--- config.mk ---
export PLATFORM = asap7
export DESIGN_NAME = fp_add_pipe_flat
export DESIGN_NICKNAME = d
export VERILOG_FILES = /design/src/rtl/fp_add_pipe_if.sv /design/src/rtl/fp_add_pipe.sv /design/src/flat_wrapper.sv
export SDC_FILE = /design/constraint.sdc
export NUM_CORES = 1
export LEC_CHECK = 0
export BUFFER_PORTS_ARGS = -buffer_cell BUFx2_ASAP7_75t_R
export CAP_MARGIN = 20
export CORE_MARGIN = 1
export CORE_UTILIZATION = 29
export CORNER = TC
export CTS_CLUSTER_DIAMETER = 10
export CTS_CLUSTER_SIZE = 28
export DETAILED_ROUTE_END_ITERATION = 16
export MAX_ROUTING_LAYER = M5
export SLEW_MARGIN = 15
export SYNTH_ARGS = -nofsm -noshare
export SYNTH_HDL_FRONTEND = slang
export SYNTH_SLANG_ARGS = --single-unit
--- constraint.sdc ---
# times in ps, capacitances in fF
create_clock -name clk -period 770 [get_ports clk]
set_input_delay 154 -clock clk [delete_from_list [all_inputs] [get_ports clk]]
set_output_delay 154 -clock clk [all_outputs]
set_load 1 [all_outputs]
--- src/rtl/fp_add_pipe_if.sv ---
// Stream interface for fp_add_pipe: operand beat in, packed result plus exception flags out.
interface fp_add_pipe_if #(
   parameter int EXP_W = 8,
   parameter int MAN_W = 7
);
   localparam int W = 1 + EXP_W + MAN_W;

   logic         in_valid;
   logic         in_ready;
   logic [W-1:0] a;
   logic [W-1:0] b;
   logic         sub;
   logic         out_valid;
   logic         out_ready;
   logic [W-1:0] result;
   logic         zero;
   logic         overflow;
   logic         underflow;
   logic         invalid;
   logic         inf;

   modport master (
      output in_valid, a, b, sub, out_ready,
      input  in_ready, out_valid, result, zero, overflow, underflow, invalid, inf
   );

   modport slave (
      input  in_valid, a, b, sub, out_ready,
      output in_ready, out_valid, result, zero, overflow, underflow, invalid, inf
   );
endinterface

--- src/rtl/fp_add_pipe.sv ---
// Three-stage parametrised floating-point adder/subtractor with round-to-nearest-even,
// flush-to-zero of subnormals and full special-value handling.
module fp_add_pipe #(
   parameter int EXP_W = 8,
   parameter int MAN_W = 7
) (
   input  logic         clk,
   input  logic         rst_n,
   fp_add_pipe_if.slave bus
);
   localparam int W     = 1 + EXP_W + MAN_W;
   localparam int SIG_W = MAN_W + 4;
   localparam int EW    = EXP_W + 2;
   localparam int LZC_W = $clog2(SIG_W + 1);

   localparam logic [EXP_W-1:0]     EXP_ONES  = {EXP_W{1'b1}};
   localparam logic [W-1:0]         QNAN      = {1'b0, EXP_ONES, 1'b1, {(MAN_W-1){1'b0}}};
   localparam logic signed [EW-1:0] EXP_MAX_S = {2'b00, EXP_ONES};
   localparam logic signed [EW-1:0] EXP_ZERO_S = {EW{1'b0}};

   function automatic logic [LZC_W-1:0] lzc_f(input logic [SIG_W-1:0] v);
      logic [LZC_W-1:0] n;
      logic             found;
      n     = {LZC_W{1'b0}};
      found = 1'b0;
      for (int i = SIG_W - 1; i >= 0; i--) begin
         if (!found) begin
            if (v[i]) found = 1'b1;
            else      n = n + LZC_W'(1);
         end else begin
            found = 1'b1;
         end
      end
      return n;
   endfunction

   logic stall_s, adv_s;
   assign stall_s      = bus.out_valid & ~bus.out_ready;
   assign adv_s        = ~stall_s;
   assign bus.in_ready = adv_s;

   // ---------------- S1: unpack, classify, swap, align ----------------
   logic             sa_s, sb_s, sx_s, sy_s;
   logic [EXP_W-1:0] ea_s, eb_s, ex_s, ey_s, d_s;
   logic [MAN_W-1:0] ma_s, mb_s, mx_s, my_s;
   logic             a_zero_s, b_zero_s, a_inf_s, b_inf_s, a_nan_s, b_nan_s;
   logic             spec_s, spec_zero_s, spec_inf_s, spec_inv_s;
   logic [W-1:0]     spec_res_s;
   logic [2*SIG_W-1:0] ext_s;
   logic [SIG_W-1:0] sig_y_s;

   assign sa_s = bus.a[W-1];
   assign ea_s = bus.a[W-2:MAN_W];
   assign ma_s = bus.a[MAN_W-1:0];
   assign sb_s = bus.b[W-1] ^ bus.sub;
   assign eb_s = bus.b[W-2:MAN_W];
   assign mb_s = bus.b[MAN_W-1:0];

   assign a_zero_s = (ea_s == {EXP_W{1'b0}});
   assign b_zero_s = (eb_s == {EXP_W{1'b0}});
   assign a_inf_s  = (ea_s == EXP_ONES) && (ma_s == {MAN_W{1'b0}});
   assign b_inf_s  = (eb_s == EXP_ONES) && (mb_s == {MAN_W{1'b0}});
   assign a_nan_s  = (ea_s == EXP_ONES) && (ma_s != {MAN_W{1'b0}});
   assign b_nan_s  = (eb_s == EXP_ONES) && (mb_s != {MAN_W{1'b0}});

   // Special-value result, resolved in priority order
   always_comb begin
      spec_s      = 1'b1;
      spec_res_s  = {W{1'b0}};
      spec_zero_s = 1'b0;
      spec_inf_s  = 1'b0;
      spec_inv_s  = 1'b0;
      if (a_nan_s || b_nan_s || (a_inf_s && b_inf_s && (sa_s != sb_s))) begin
         spec_res_s = QNAN;
         spec_inv_s = 1'b1;
      end else if (a_inf_s || b_inf_s) begin
         spec_res_s = {(a_inf_s ? sa_s : sb_s), EXP_ONES, {MAN_W{1'b0}}};
         spec_inf_s = 1'b1;
      end else if (a_zero_s && b_zero_s) begin
         spec_res_s  = {sa_s & sb_s, {(W-1){1'b0}}};
         spec_zero_s = 1'b1;
      end else if (a_zero_s) begin
         spec_res_s = {sb_s, eb_s, mb_s};
      end else if (b_zero_s) begin
         spec_res_s = bus.a;
      end else begin
         spec_s = 1'b0;
      end
   end

   // Order operands by magnitude so the subtraction never goes negative
   always_comb begin
      if ({ea_s, ma_s} >= {eb_s, mb_s}) begin
         sx_s = sa_s; ex_s = ea_s; mx_s = ma_s;
         sy_s = sb_s; ey_s = eb_s; my_s = mb_s;
      end else begin
         sx_s = sb_s; ex_s = eb_s; mx_s = mb_s;
         sy_s = sa_s; ey_s = ea_s; my_s = ma_s;
      end
   end

   assign d_s   = ex_s - ey_s;
   assign ext_s = {1'b1, my_s, 3'b000, {SIG_W{1'b0}}} >> d_s;

   // Align the smaller significand; everything shifted out folds into sticky
   always_comb begin
      if (32'(d_s) > 32'(MAN_W + 3)) begin
         sig_y_s = {{(SIG_W-1){1'b0}}, 1'b1};
      end else begin
         sig_y_s = ext_s[2*SIG_W-1:SIG_W] | {{(SIG_W-1){1'b0}}, |ext_s[SIG_W-1:0]};
      end
   end

   logic             s1_valid_r, s1_spec_r, s1_sign_r, s1_eff_sub_r;
   logic [2:0]       s1_spec_flags_r;
   logic [W-1:0]     s1_spec_res_r;
   logic [EXP_W-1:0] s1_exp_r;
   logic [SIG_W-1:0] s1_sig_x_r, s1_sig_y_r;

   // S1 pipeline register
   always_ff @(posedge clk or negedge rst_n) begin
      if (!rst_n) begin
         s1_valid_r      <= 1'b0;
         s1_spec_r       <= 1'b0;
         s1_spec_flags_r <= 3'b000;
         s1_spec_res_r   <= {W{1'b0}};
         s1_sign_r       <= 1'b0;
         s1_eff_sub_r    <= 1'b0;
         s1_exp_r        <= {EXP_W{1'b0}};
         s1_sig_x_r      <= {SIG_W{1'b0}};
         s1_sig_y_r      <= {SIG_W{1'b0}};
      end else if (adv_s) begin
         s1_valid_r      <= bus.in_valid;
         s1_spec_r       <= spec_s;
         s1_spec_flags_r <= {spec_zero_s, spec_inf_s, spec_inv_s};
         s1_spec_res_r   <= spec_res_s;
         s1_sign_r       <= sx_s;
         s1_eff_sub_r    <= sx_s ^ sy_s;
         s1_exp_r        <= ex_s;
         s1_sig_x_r      <= {1'b1, mx_s, 3'b000};
         s1_sig_y_r      <= sig_y_s;
      end
   end

   // ---------------- S2: add/sub, LZC, normalise ----------------
   logic [SIG_W:0]          sum_s;
   logic [LZC_W-1:0]        lz_s;
   logic [SIG_W-1:0]        norm_sig_s;
   logic signed [EW-1:0]    norm_exp_s;

   assign sum_s = s1_eff_sub_r ? ({1'b0, s1_sig_x_r} - {1'b0, s1_sig_y_r})
                               : ({1'b0, s1_sig_x_r} + {1'b0, s1_sig_y_r});
   assign lz_s  = lzc_f(sum_s[SIG_W-1:0]);

   // Carry out shifts right by one, otherwise shift the leading one up to the hidden position
   always_comb begin
      if (sum_s[SIG_W]) begin
         norm_sig_s = {sum_s[SIG_W:2], sum_s[1] | sum_s[0]};
         norm_exp_s = $signed({2'b00, s1_exp_r}) + EW'(1);
      end else begin
         norm_sig_s = sum_s[SIG_W-1:0] << lz_s;
         norm_exp_s = $signed({2'b00, s1_exp_r}) - $signed(EW'(lz_s));
      end
   end

   logic                 s2_valid_r, s2_spec_r, s2_sign_r, s2_zero_r;
   logic [2:0]           s2_spec_flags_r;
   logic [W-1:0]         s2_spec_res_r;
   logic signed [EW-1:0] s2_exp_r;
   logic [SIG_W-1:0]     s2_sig_r;

   // S2 pipeline register
   always_ff @(posedge clk or negedge rst_n) begin
      if (!rst_n) begin
         s2_valid_r      <= 1'b0;
         s2_spec_r       <= 1'b0;
         s2_spec_flags_r <= 3'b000;
         s2_spec_res_r   <= {W{1'b0}};
         s2_sign_r       <= 1'b0;
         s2_zero_r       <= 1'b0;
         s2_exp_r        <= {EW{1'b0}};
         s2_sig_r        <= {SIG_W{1'b0}};
      end else if (adv_s) begin
         s2_valid_r      <= s1_valid_r;
         s2_spec_r       <= s1_spec_r;
         s2_spec_flags_r <= s1_spec_flags_r;
         s2_spec_res_r   <= s1_spec_res_r;
         s2_sign_r       <= s1_sign_r;
         s2_zero_r       <= (sum_s == {(SIG_W+1){1'b0}});
         s2_exp_r        <= norm_exp_s;
         s2_sig_r        <= norm_sig_s;
      end
   end

   // ---------------- S3: round, exceptions, pack ----------------
   logic                 rnd_up_s;
   logic [MAN_W+1:0]     rounded_s;
   logic [MAN_W-1:0]     man_out_s;
   logic signed [EW-1:0] rnd_exp_s;
   logic [W-1:0]         res_s;
   logic                 zero_s, ovf_s, unf_s, inv_s, inf_s;

   assign rnd_up_s  = s2_sig_r[2] & (s2_sig_r[1] | s2_sig_r[0] | s2_sig_r[3]);
   assign rounded_s = {1'b0, s2_sig_r[SIG_W-1:3]} + {{(MAN_W+1){1'b0}}, rnd_up_s};

   // Rounding carry renormalises by bumping the exponent
   always_comb begin
      if (rounded_s[MAN_W+1]) begin
         man_out_s = rounded_s[MAN_W:1];
         rnd_exp_s = s2_exp_r + EW'(1);
      end else begin
         man_out_s = rounded_s[MAN_W-1:0];
         rnd_exp_s = s2_exp_r;
      end
   end

   // Final result selection and exception flags
   always_comb begin
      res_s  = {W{1'b0}};
      zero_s = 1'b0;
      ovf_s  = 1'b0;
      unf_s  = 1'b0;
      inv_s  = 1'b0;
      inf_s  = 1'b0;
      if (s2_spec_r) begin
         res_s  = s2_spec_res_r;
         zero_s = s2_spec_flags_r[2];
         inf_s  = s2_spec_flags_r[1];
         inv_s  = s2_spec_flags_r[0];
      end else if (s2_zero_r) begin
         zero_s = 1'b1;
      end else if (rnd_exp_s >= EXP_MAX_S) begin
         res_s = {s2_sign_r, EXP_ONES, {MAN_W{1'b0}}};
         ovf_s = 1'b1;
         inf_s = 1'b1;
      end else if (rnd_exp_s <= EXP_ZERO_S) begin
         res_s  = {s2_sign_r, {(W-1){1'b0}}};
         unf_s  = 1'b1;
         zero_s = 1'b1;
      end else begin
         res_s = {s2_sign_r, rnd_exp_s[EXP_W-1:0], man_out_s};
      end
   end

   logic         out_valid_r, zero_r, ovf_r, unf_r, inv_r, inf_r;
   logic [W-1:0] result_r;

   // Output register; holds steady while downstream stalls
   always_ff @(posedge clk or negedge rst_n) begin
      if (!rst_n) begin
         out_valid_r <= 1'b0;
         result_r    <= {W{1'b0}};
         zero_r      <= 1'b0;
         ovf_r       <= 1'b0;
         unf_r       <= 1'b0;
         inv_r       <= 1'b0;
         inf_r       <= 1'b0;
      end else if (adv_s) begin
         out_valid_r <= s2_valid_r;
         result_r    <= res_s;
         zero_r      <= zero_s;
         ovf_r       <= ovf_s;
         unf_r       <= unf_s;
         inv_r       <= inv_s;
         inf_r       <= inf_s;
      end
   end

   assign bus.out_valid = out_valid_r;
   assign bus.result    = result_r;
   assign bus.zero      = zero_r;
   assign bus.overflow  = ovf_r;
   assign bus.underflow = unf_r;
   assign bus.invalid   = inv_r;
   assign bus.inf       = inf_r;
endmodule
--- src/flat_wrapper.sv ---
// flat-port wrapper written by rule: the top's interface ports become plain ports
module fp_add_pipe_flat 
#(
   parameter int EXP_W = 8,
   parameter int MAN_W = 7
)
  (clk, rst_n, bus_in_valid, bus_a, bus_b, bus_sub, bus_out_ready, bus_in_ready, bus_out_valid, bus_result, bus_zero, bus_overflow, bus_underflow, bus_invalid, bus_inf);
  fp_add_pipe_if #(.EXP_W(EXP_W), .MAN_W(MAN_W)) bus_i ();
  input  logic clk;
  input  logic rst_n;
  input wire logic [$bits(bus_i.in_valid)-1:0] bus_in_valid;
  input wire logic [$bits(bus_i.a)-1:0] bus_a;
  input wire logic [$bits(bus_i.b)-1:0] bus_b;
  input wire logic [$bits(bus_i.sub)-1:0] bus_sub;
  input wire logic [$bits(bus_i.out_ready)-1:0] bus_out_ready;
  output wire logic [$bits(bus_i.in_ready)-1:0] bus_in_ready;
  output wire logic [$bits(bus_i.out_valid)-1:0] bus_out_valid;
  output wire logic [$bits(bus_i.result)-1:0] bus_result;
  output wire logic [$bits(bus_i.zero)-1:0] bus_zero;
  output wire logic [$bits(bus_i.overflow)-1:0] bus_overflow;
  output wire logic [$bits(bus_i.underflow)-1:0] bus_underflow;
  output wire logic [$bits(bus_i.invalid)-1:0] bus_invalid;
  output wire logic [$bits(bus_i.inf)-1:0] bus_inf;
  assign bus_i.in_valid = bus_in_valid;
  assign bus_i.a = bus_a;
  assign bus_i.b = bus_b;
  assign bus_i.sub = bus_sub;
  assign bus_i.out_ready = bus_out_ready;
  assign bus_in_ready = bus_i.in_ready;
  assign bus_out_valid = bus_i.out_valid;
  assign bus_result = bus_i.result;
  assign bus_zero = bus_i.zero;
  assign bus_overflow = bus_i.overflow;
  assign bus_underflow = bus_i.underflow;
  assign bus_invalid = bus_i.invalid;
  assign bus_inf = bus_i.inf;
  fp_add_pipe #(.EXP_W(EXP_W), .MAN_W(MAN_W)) u_core (.clk(clk), .rst_n(rst_n), .bus(bus_i));
endmodule
==> metrics.txt, run 1 <==
status=complete, no violations; register bit total from synthesis=116; final hold slack=54.57 ps; DP Cell Count=1302; Die X=23.66 um; Max Cap Viol=0; setup TNS after final layout=0 ps; final WL=3.019 mm; gr ovfl total=0; CP Data Required Time=825 ps; Die Height=23.66 um; Sink Count=116; Tightest Pin Transition=287.5 ps; initial drt markers=324; sequential power share=0.284; H-tree depth=4; GR Util M2=0.1724; P_int=578.4 uW; vias in the first global route=8809; io pins=60; CP endpoint kind=flop; GRT busiest layer=M2; WP data arrival=768 ps; core area=460.7 sq um; Leakage=0.1083 uW; dpl ws=55.09 ps; Startpoint Class=flop; Sw Share=0.3719; share of layout cells above drive strength 1=0.3248; Synth Flop Type=DFFASRHQNx1; reg2reg setup slack=57 ps; post-CTS sizing=0; Initial Utilization=0.2953; Setup WS post-layout=56.90 ps; Worst-path clk slew=12 ps; asr flop ratio synth=1.000; share of total power in the clock network=0.283; M4 global-route usage=0.01072; final period utilization=0.9261; die area=559.7 sq um; final worst clock skew=6.327 ps; vias per cell=7.514; post-cts hold buffer count=0; first-pass GRT wire length=4.748 mm; Max rail drop VDD=1.921 mV; diode count=0; total iterations of the first detailed-routing run=4; Hold Path Depth=1; RR Startpoint=u_core.s1_sig_x_r[4]; CP max FO=10; Reg-to-Reg End=u_core.s2_exp_r[6]; Worst Min Path Start=u_core.s2_valid_r; Hold Vio Cnt, Final=0; HP Class=reg2reg; P_sw=342.5 uW; synth warn=1; Hold Path Sink=u_core.bus.out_valid; Routed Antenna Nets=0; DRC=0; Slew Viols, Final=0; Clk Latency, worst-skew pair=78 ps; Layout area overhead=12.21%; TritonCTS Buffers=17; CTS tree=built; Final setup viols=0; DR vias=10020; Final HPWL DP=2.244 mm; worst r2r path cells=20; Post-Syn Area=136.0 sq um; relative slew slack=0.1016; fmax=1402 MHz; kind of critical path=reg2reg; M3 usage=0.1204; Unique masters post-synth=47; largest net degree at the start of global routing=117; Post-CTS Setup Inserts=0; clk buf depth=2; Buffers on Ports=59; wire per inst=2.263 um; power per cell area=6034 nW/um^2; Placer Congestion=0.6164; Tmin final=713.1 ps; utilization after layout=0.3313; final std cells w/o fill=1334; unrepaired setup endpoints after global routing=no; Nets=1204; Syn Inst Count=1030; Clock Root Buffer=BUFx8; Logic pwr share=0.433; All-Layer GR Usage=0.08428; num rows=79; sequential-to-total area share from yosys stat=0.3233; Avg Inst Size Synth=0.1321 sq um
-- cell type report --
| type | instances | area [sq um] |
|---|---|---|
| clock inverters | 10 | 0.8748 |
| clock buffers | 21 | 5.992 |
| tie cells | 116 | 5.074 |
| fillers | 2102 | 308.1 |
| well taps | 158 | 4.607 |
| multi-input cells | 745 | 81.95 |
| flip-flops and latches | 116 | 43.97 |
| repair buffers | 72 | 5.919 |
| inverters | 96 | 4.243 |
-- through the flow --
step                total power, uW  cell area, sq um
floorplan                     604.8             141.1
global placement              660.3             145.3
detailed placement            662.2             145.3
CTS                           923.3             152.2
global route                  954.6             152.6
finish                        921.0             152.6
-- cells in the mapped netlist, types with 9 or more instances --
cell type	n	area share
DFFASRHQNx1	116	0.32
INVx1	95	0.031
AO21x1	83	0.053
AND2x2	71	0.046
NAND2x1	64	0.041
AND3x1	55	0.035
BUFx2	55	0.029
OA21x2	50	0.038
NOR2x1	47	0.030
AOI21x1	43	0.037
XNOR2x2	43	0.051
OR3x1	34	0.022
OA211x2	32	0.027
AND4x1	23	0.017
OAI21x1	23	0.020
OR2x2	21	0.014
OR4x1	20	0.015
AO22x1	17	0.016
OAI22x1	12	0.013
XOR2x2	11	0.013
MAJx2	10	0.0096
OA222x2	10	0.013
BUFx3	9	0.0058
-- power by group through the flow --
stage	registers [uW]	clock network, uW	logic, uW
after floorplan	248	0	356
after global placement	264	0	397
after detailed placement	265	0	398
after CTS	262	264	398
after global routing	266	270	419
final	261	261	399
-- flip-flops by register name, summed over array words and instances, names as in the netlist, 3 cells and up --
name,cells
u_core.bus.result,16
u_core.s2_sig_r,11
u_core.s2_spec_res_r,16
u_core.s1_exp_r,8
u_core.s1_sig_y_r,11
u_core.s1_sig_x_r,8
u_core.s1_spec_flags_r,3
u_core.s1_spec_res_r,16
u_core.s2_exp_r,10
u_core.s2_spec_flags_r,3
-- metal layers --
metal	wire, um	up-vias	part of all wire
M4	212	40	0.070
M6	0	0	0
M2	1349	5724	0.45
M7	0	-	0
M3	1409	471	0.47
M1	-	3789	-
M5	48	0	0.016
-- worst max path at each step --
stage / start / end / slack (ps)
after floorplan: u_core.s1_sig_y_r[4] / u_core.s2_exp_r[6] / 89
after global placement: bus_b[7] / u_core.s1_sig_y_r[0] / 66
after detailed placement: bus_b[7] / u_core.s1_sig_y_r[0] / 55
after CTS: u_core.s1_sig_x_r[4] / u_core.s2_exp_r[6] / 59
after global routing: u_core.s1_sig_x_r[4] / u_core.s2_exp_r[6] / 34
final: u_core.s1_sig_x_r[4] / u_core.s2_exp_r[6] / 57
-- logic make-up (layout without fill, tap and decap cells) --
| kind of cell | Yosys count | after routing | synth area share |
|---|---|---|---|
| AO/OA/AOI/OAI | 321 | 321 | 0.2815 |
| XOR/XNOR | 56 | 56 | 0.06624 |
| adder cells (fa/ha/maj) | 13 | 13 | 0.01415 |
| buffers and inverters | 168 | 199 | 0.07395 |
| flip-flops | 116 | 116 | 0.3233 |
| other | 1 | 116 | 0.0003215 |
| AND/OR/NAND/NOR | 355 | 355 | 0.2406 |
-- critical path: stages (launching register included) --
cell,delay [ps]
DFFASRHQNx1,80
INVx1,35
FAx1,33
MAJx2,40
MAJx2,28
OA22x2,26
NAND2x1,17
XOR2x2,32
AND3x1,38
AND4x1,55
NOR2x1,27
AOI21x1,22
INVx2,26
FAx1,42
MAJx2,42
FAx1,22
AND2x2,31
AND3x1,19
AO21x1,23
XNOR2x2,28
OA21x2,20
-- layout by cell type, fill, tap and decap left out, drive strengths merged, types with 4 or more instances in the layout --
cell,synthesis,layout
OR2,21,21
NOR2,47,47
OAI22,12,12
MAJ,10,10
AND4,23,23
TIEHI,1,116
AO22,17,17
OA222,10,10
OR4,20,20
AOI21,43,43
AND3,57,57
OA21,50,50
AOI22,5,5
BUF,72,93
OA33,6,6
AO21,83,83
AND2,71,71
INV,96,106
OA211,32,32
AND5,4,4
AO32,6,6
OA22,5,5
OR3,34,34
AOI211,7,7
DFFASRHQN,116,116
AO211,4,4
XNOR2,45,45
XOR2,11,11
OA31,7,7
AO221,4,4
OAI21,23,23
NOR3,4,4
OR5,5,5
NAND3,5,5
NAND2,64,64
Power figures use the tool's default switching activity.
==> run 2, diff against run 1 <==
--- a/config.mk
+++ b/config.mk
@@ -7,6 +7,8 @@
 export LEC_CHECK = 0
 export BUFFER_PORTS_ARGS = -buffer_cell BUFx2_ASAP7_75t_R
 export CAP_MARGIN = 20
+export CELL_PAD_IN_SITES_DETAIL_PLACEMENT = 1
+export CELL_PAD_IN_SITES_GLOBAL_PLACEMENT = 2
 export CORE_MARGIN = 1
 export CORE_UTILIZATION = 29
 export CORNER = TC
@@ -14,6 +16,7 @@
 export CTS_CLUSTER_SIZE = 28
 export DETAILED_ROUTE_END_ITERATION = 16
 export MAX_ROUTING_LAYER = M5
+export PLACE_DENSITY_LB_ADDON = 0.1
 export SLEW_MARGIN = 15
 export SYNTH_ARGS = -nofsm -noshare
 export SYNTH_HDL_FRONTEND = slang
==> metrics.txt, run 2 (synthesis results as in run 1) <==
TritonCTS Buffers=17; core area=460.7 sq um; Slew Viols, Final=0; Clk Latency, worst-skew pair=78 ps; Sink Count=116; H-tree depth=4; Final setup viols=0; Die X=23.66 um; CP Data Required Time=826 ps; CP max stage delay=80 ps; wire per inst=2.618 um; CP endpoint kind=flop; die area=559.7 sq um; Tmin final=708.0 ps; Post-CTS Setup Inserts=0; Layout area overhead=12.68%; kind of critical path=reg2reg; io pins=60; status=complete, no violations; Setup WS post-layout=61.96 ps; first-pass GRT wire length=5.393 mm; diode count=0; setup TNS after final layout=0 ps; largest net degree at the start of global routing=109; total iterations of the first detailed-routing run=4; Initial Utilization=0.2953; gr ovfl total=0; final worst clock skew=6.194 ps; crit-path cells=NOR2x1 -> FAx1 -> MAJx2 -> MAJx2 -> OA22x2 -> NAND2x1 -> XOR2x2 -> AND3x1 -> AND5x1 -> AND3x1 -> NOR2x1 -> AND2x2 -> FAx1 -> MAJx2 -> FAx1 -> AND2x2 -> AND3x1 -> AO21x1 -> XNOR2x2 -> OA21x2; Leakage=0.1092 uW; num rows=79; Placer Congestion=0.5761; Buffers on Ports=59; power per cell area=6104 nW/um^2; share of layout cells above drive strength 1=0.3294; DRC=0; DR vias=9800; CTS tree=built; dpl ws=48.60 ps; fmax=1412 MHz; All-Layer GR Usage=0.09985; Max rail drop VDD=2.251 mV; most frequent cells in the layout=DFFASRHQNx1, TIEHIx1, INVx1; relative slew slack=0.2356; Worst-path clk slew=12 ps; vias in the first global route=9320; post-CTS sizing=0; Tightest Pin Transition=244.6 ps; Nets=1211; Hold Vio Cnt, Final=0; initial drt markers=181; Max Cap Viol=0; WP data arrival=764 ps; M4 routed WL=108 um; Routed Antenna Nets=0; Clock Root Buffer=BUFx8; Startpoint Class=flop; clk buf depth=2; post-cts hold buffer count=0; WL M2=1.658 mm; CP max FO=5; final WL=3.513 mm; vias per cell=7.303; HP Class=reg2reg; M3 wire length=1.689 mm; Die Height=23.66 um; Final HPWL DP=2.657 mm; Slowest-stage cell, CP=DFFASRHQNx1; unrepaired setup endpoints after global routing=no; final period utilization=0.9195
==> run 2: routing by layer <==
| metal | track usage | share of wire |
|---|---|---|
| M2 | 0.1945 | 0.47 |
| M3 | 0.1507 | 0.48 |
| M4 | 0.01286 | 0.031 |
| M5 | 0.01548 | 0.016 |
| M6 | - | 0 |
| M7 | - | 0 |
==> run 2: path summary, 6_finish.rpt <==
| kind | startpoint | endpoint | slack (ps) | cells after the start |
|---|---|---|---|---|
| setup reg to reg | u_core.s1_sig_x_r[3] | u_core.s2_exp_r[6] | 62 | 20 |
| min in group asynchronous | rst_n | u_core.s1_spec_res_r[12] | 89 | 1 |
| setup / recovery | u_core.s1_sig_x_r[3] | u_core.s2_exp_r[6] | 62 | 20 |
| hold reg to reg | u_core.s2_valid_r | u_core.bus.out_valid | 55 | 1 |
| max in group asynchronous | rst_n | u_core.s2_spec_flags_r[0] | 511 | 2 |
| hold / removal | u_core.s2_valid_r | u_core.bus.out_valid | 55 | 1 |
==> run 2: power by group <==
part           total (uW)  switching, uW  internal, uW  leakage [uW]
registers             264           55.2           209        0.0193
logic                 401            201           201        0.0791
clock network         270           93.1           177        0.0108
==> run 2: through the flow <==
step	utilization	cell area (sq um)	hold slack (ps)	power, uW	instances
CTS	0.3327	153.3	55.91	945.6	1342
finish	0.3327	153.3	55.21	935.6	1342
global placement	0.3172	146.2	54.77	673.2	1310
detailed placement	0.3172	146.2	55.91	673.7	1310
floorplan	-	141.1	53.22	604.8	1145
global route	0.3327	153.3	56.87	975.5	1342
==> run 2: layout make-up <==
type | instances | area [sq um]
clock inverter | 9 | 0.8165
fill | 2589 | 307.4
timing repair buffer | 79 | 6.299
inverter | 96 | 4.243
clock buffer | 23 | 6.313
tap | 158 | 4.607
tie | 116 | 5.074
multi-input combinational | 745 | 81.95
sequential | 116 | 43.97
==> run 2: critical path: cells and delay by family (launching register included) <==
| kind | cells | cell delay, ps |
|---|---|---|
| flops | 1 | 80 |
| simple gates | 9 | 271 |
| xor+xnor | 2 | 69 |
| compound gates | 3 | 65 |
| fa+ha+maj | 6 | 197 |
==> run 3, diff against run 2 <==
==> constraint.sdc (replaced) <==
# times in ps, capacitances in fF
create_clock -name clk -period 620 [get_ports clk]
set_input_delay 124 -clock clk [delete_from_list [all_inputs] [get_ports clk]]
set_output_delay 124 -clock clk [all_outputs]
set_load 1 [all_outputs]
==> metrics.txt, run 3 (synthesis results as in run 1) <==
status=finished, violations left; failing checks=negative setup slack; H-tree depth=4; Nets=1292; initial drt markers=238; Die Height=23.66 um; Power, Total=1194 uW; dpl ws=-4.325 ps; die area=559.7 sq um; Sink Count=116; Die X=23.66 um; Routed Antenna Nets=0; post-cts hold buffer count=0; num rows=79; Max rail drop VDD=3.299 mV; final period utilization=1.002; Slew Viols, Final=0; setup TNS after final layout=-1.000 ps; Buffers on Ports=59; CP endpoint kind=flop; kind of critical path=reg2reg; most frequent cells in the layout=DFFASRHQNx1, TIEHIx1, INVx1, BUFx3, AO21x1; unrepaired setup endpoints after global routing=yes; Final setup viols=1; share of layout cells above drive strength 1=0.3779; Setup WS post-layout=-1.000 ps; vias per cell=7.150; DRC=0; HP Class=reg2reg; TritonCTS Buffers=17; gr ovfl total=0; CP Data Required Time=680 ps; Leakage=0.1203 uW; Startpoint Class=flop; fill cell count=2679; Worst-path clk slew=13 ps; io pins=60; Placer Congestion=0.5788; DR vias=10170; first-pass GRT wire length=5.515 mm; CP max FO=5; power per cell area=7412 nW/um^2; relative slew slack=0.2691; fmax=1610 MHz; Hold Vio Cnt, Final=0; largest net degree at the start of global routing=109; multi-input logic area=82.61 sq um; Initial Utilization=0.2953; clk buf depth=2; total iterations of the first detailed-routing run=4; All-Layer GR Usage=0.1023; final WL=3.581 mm; Clock Root Buffer=BUFx8; wire per inst=2.517 um; Final HPWL DP=2.812 mm; CTS tree=built; WP data arrival=681 ps; Layout area overhead=18.37%; Tmin final=621.0 ps; vias in the first global route=9493; diode count=0; register area=43.97 sq um; Tightest Pin Transition=233.9 ps; Max Cap Viol=0; core area=460.7 sq um; final worst clock skew=10.38 ps; Clk Latency, worst-skew pair=83 ps
## run 3: cell type report
type                    instances  share of cell area
clock buffers                  22             0.03667
clock inverters                10            0.005614
inverters                      96             0.02653
multi-input cells             745              0.5130
flip-flops and latches        116              0.2731
well taps                     158             0.02861
tie cells                     116             0.03151
repair buffers                160             0.08493
## run 3: power by group
group          switching, uW  internal (uW)
sequential              53.9            259
combinational            274            284
clock                    116            206
total                    443            750
## run 3: path summary, 6_finish.rpt
path | from | end | slack [ps] | cells after the start
min in group asynchronous | rst_n | u_core.s1_spec_res_r[10] | 56 | 1
worst min-delay path | u_core.s2_valid_r | u_core.bus.out_valid | 54 | 1
worst max register to register | u_core.s1_sig_y_r[3] | u_core.s2_exp_r[6] | -1 | 19
worst max-delay path | u_core.s1_sig_y_r[3] | u_core.s2_exp_r[6] | -1 | 19
max in group asynchronous | rst_n | u_core.s2_exp_r[0] | 426 | 2
worst min register to register | u_core.s2_valid_r | u_core.bus.out_valid | 54 | 1
## run 3: per-layer routing
metal	routed length [um]	global-route usage	vias to the layer above
M7	0	-	-
M6	0	-	0
M5	50	0.01684	0
M4	124	0.01224	43
M3	1773	0.1573	291
M2	1631	0.1957	5874
M1	-	-	3966
## run 3: through the flow
step	utilization	cells	cell area, sq um	hold WS (ps)
global route	0.3495	1423	161.0	56.92
finish	0.3495	1423	161.0	54.36
CTS	0.3491	1421	160.8	55.30
detailed placement	0.3342	1389	154.0	54.68
floorplan	-	1145	141.7	53.22
global placement	0.3342	1389	154.0	54.35
## run 3: critical path, stage by stage, from the launching register on
cell         delay [ps]
DFFASRHQNx1          63
BUFx3                30
AND4x1               24
OA21x2               28
AO222x2              44
AO221x1              40
OA21x2               31
XNOR2x2              33
AND5x2               39
AND3x4               32
NOR2x2               11
AND2x4               20
FAx1                 26
MAJx2                36
FAx1                 20
AND2x2               32
AND3x1               18
AO21x1               23
XNOR2x2              28
OA21x2               20
## run 3: repair_timing
item,4_1_cts,5_1_grt
cloned,0,0
gates resized for setup,1,0
setup buffers,0,2
setup endpoints to repair,1,3
pin swaps,1,1
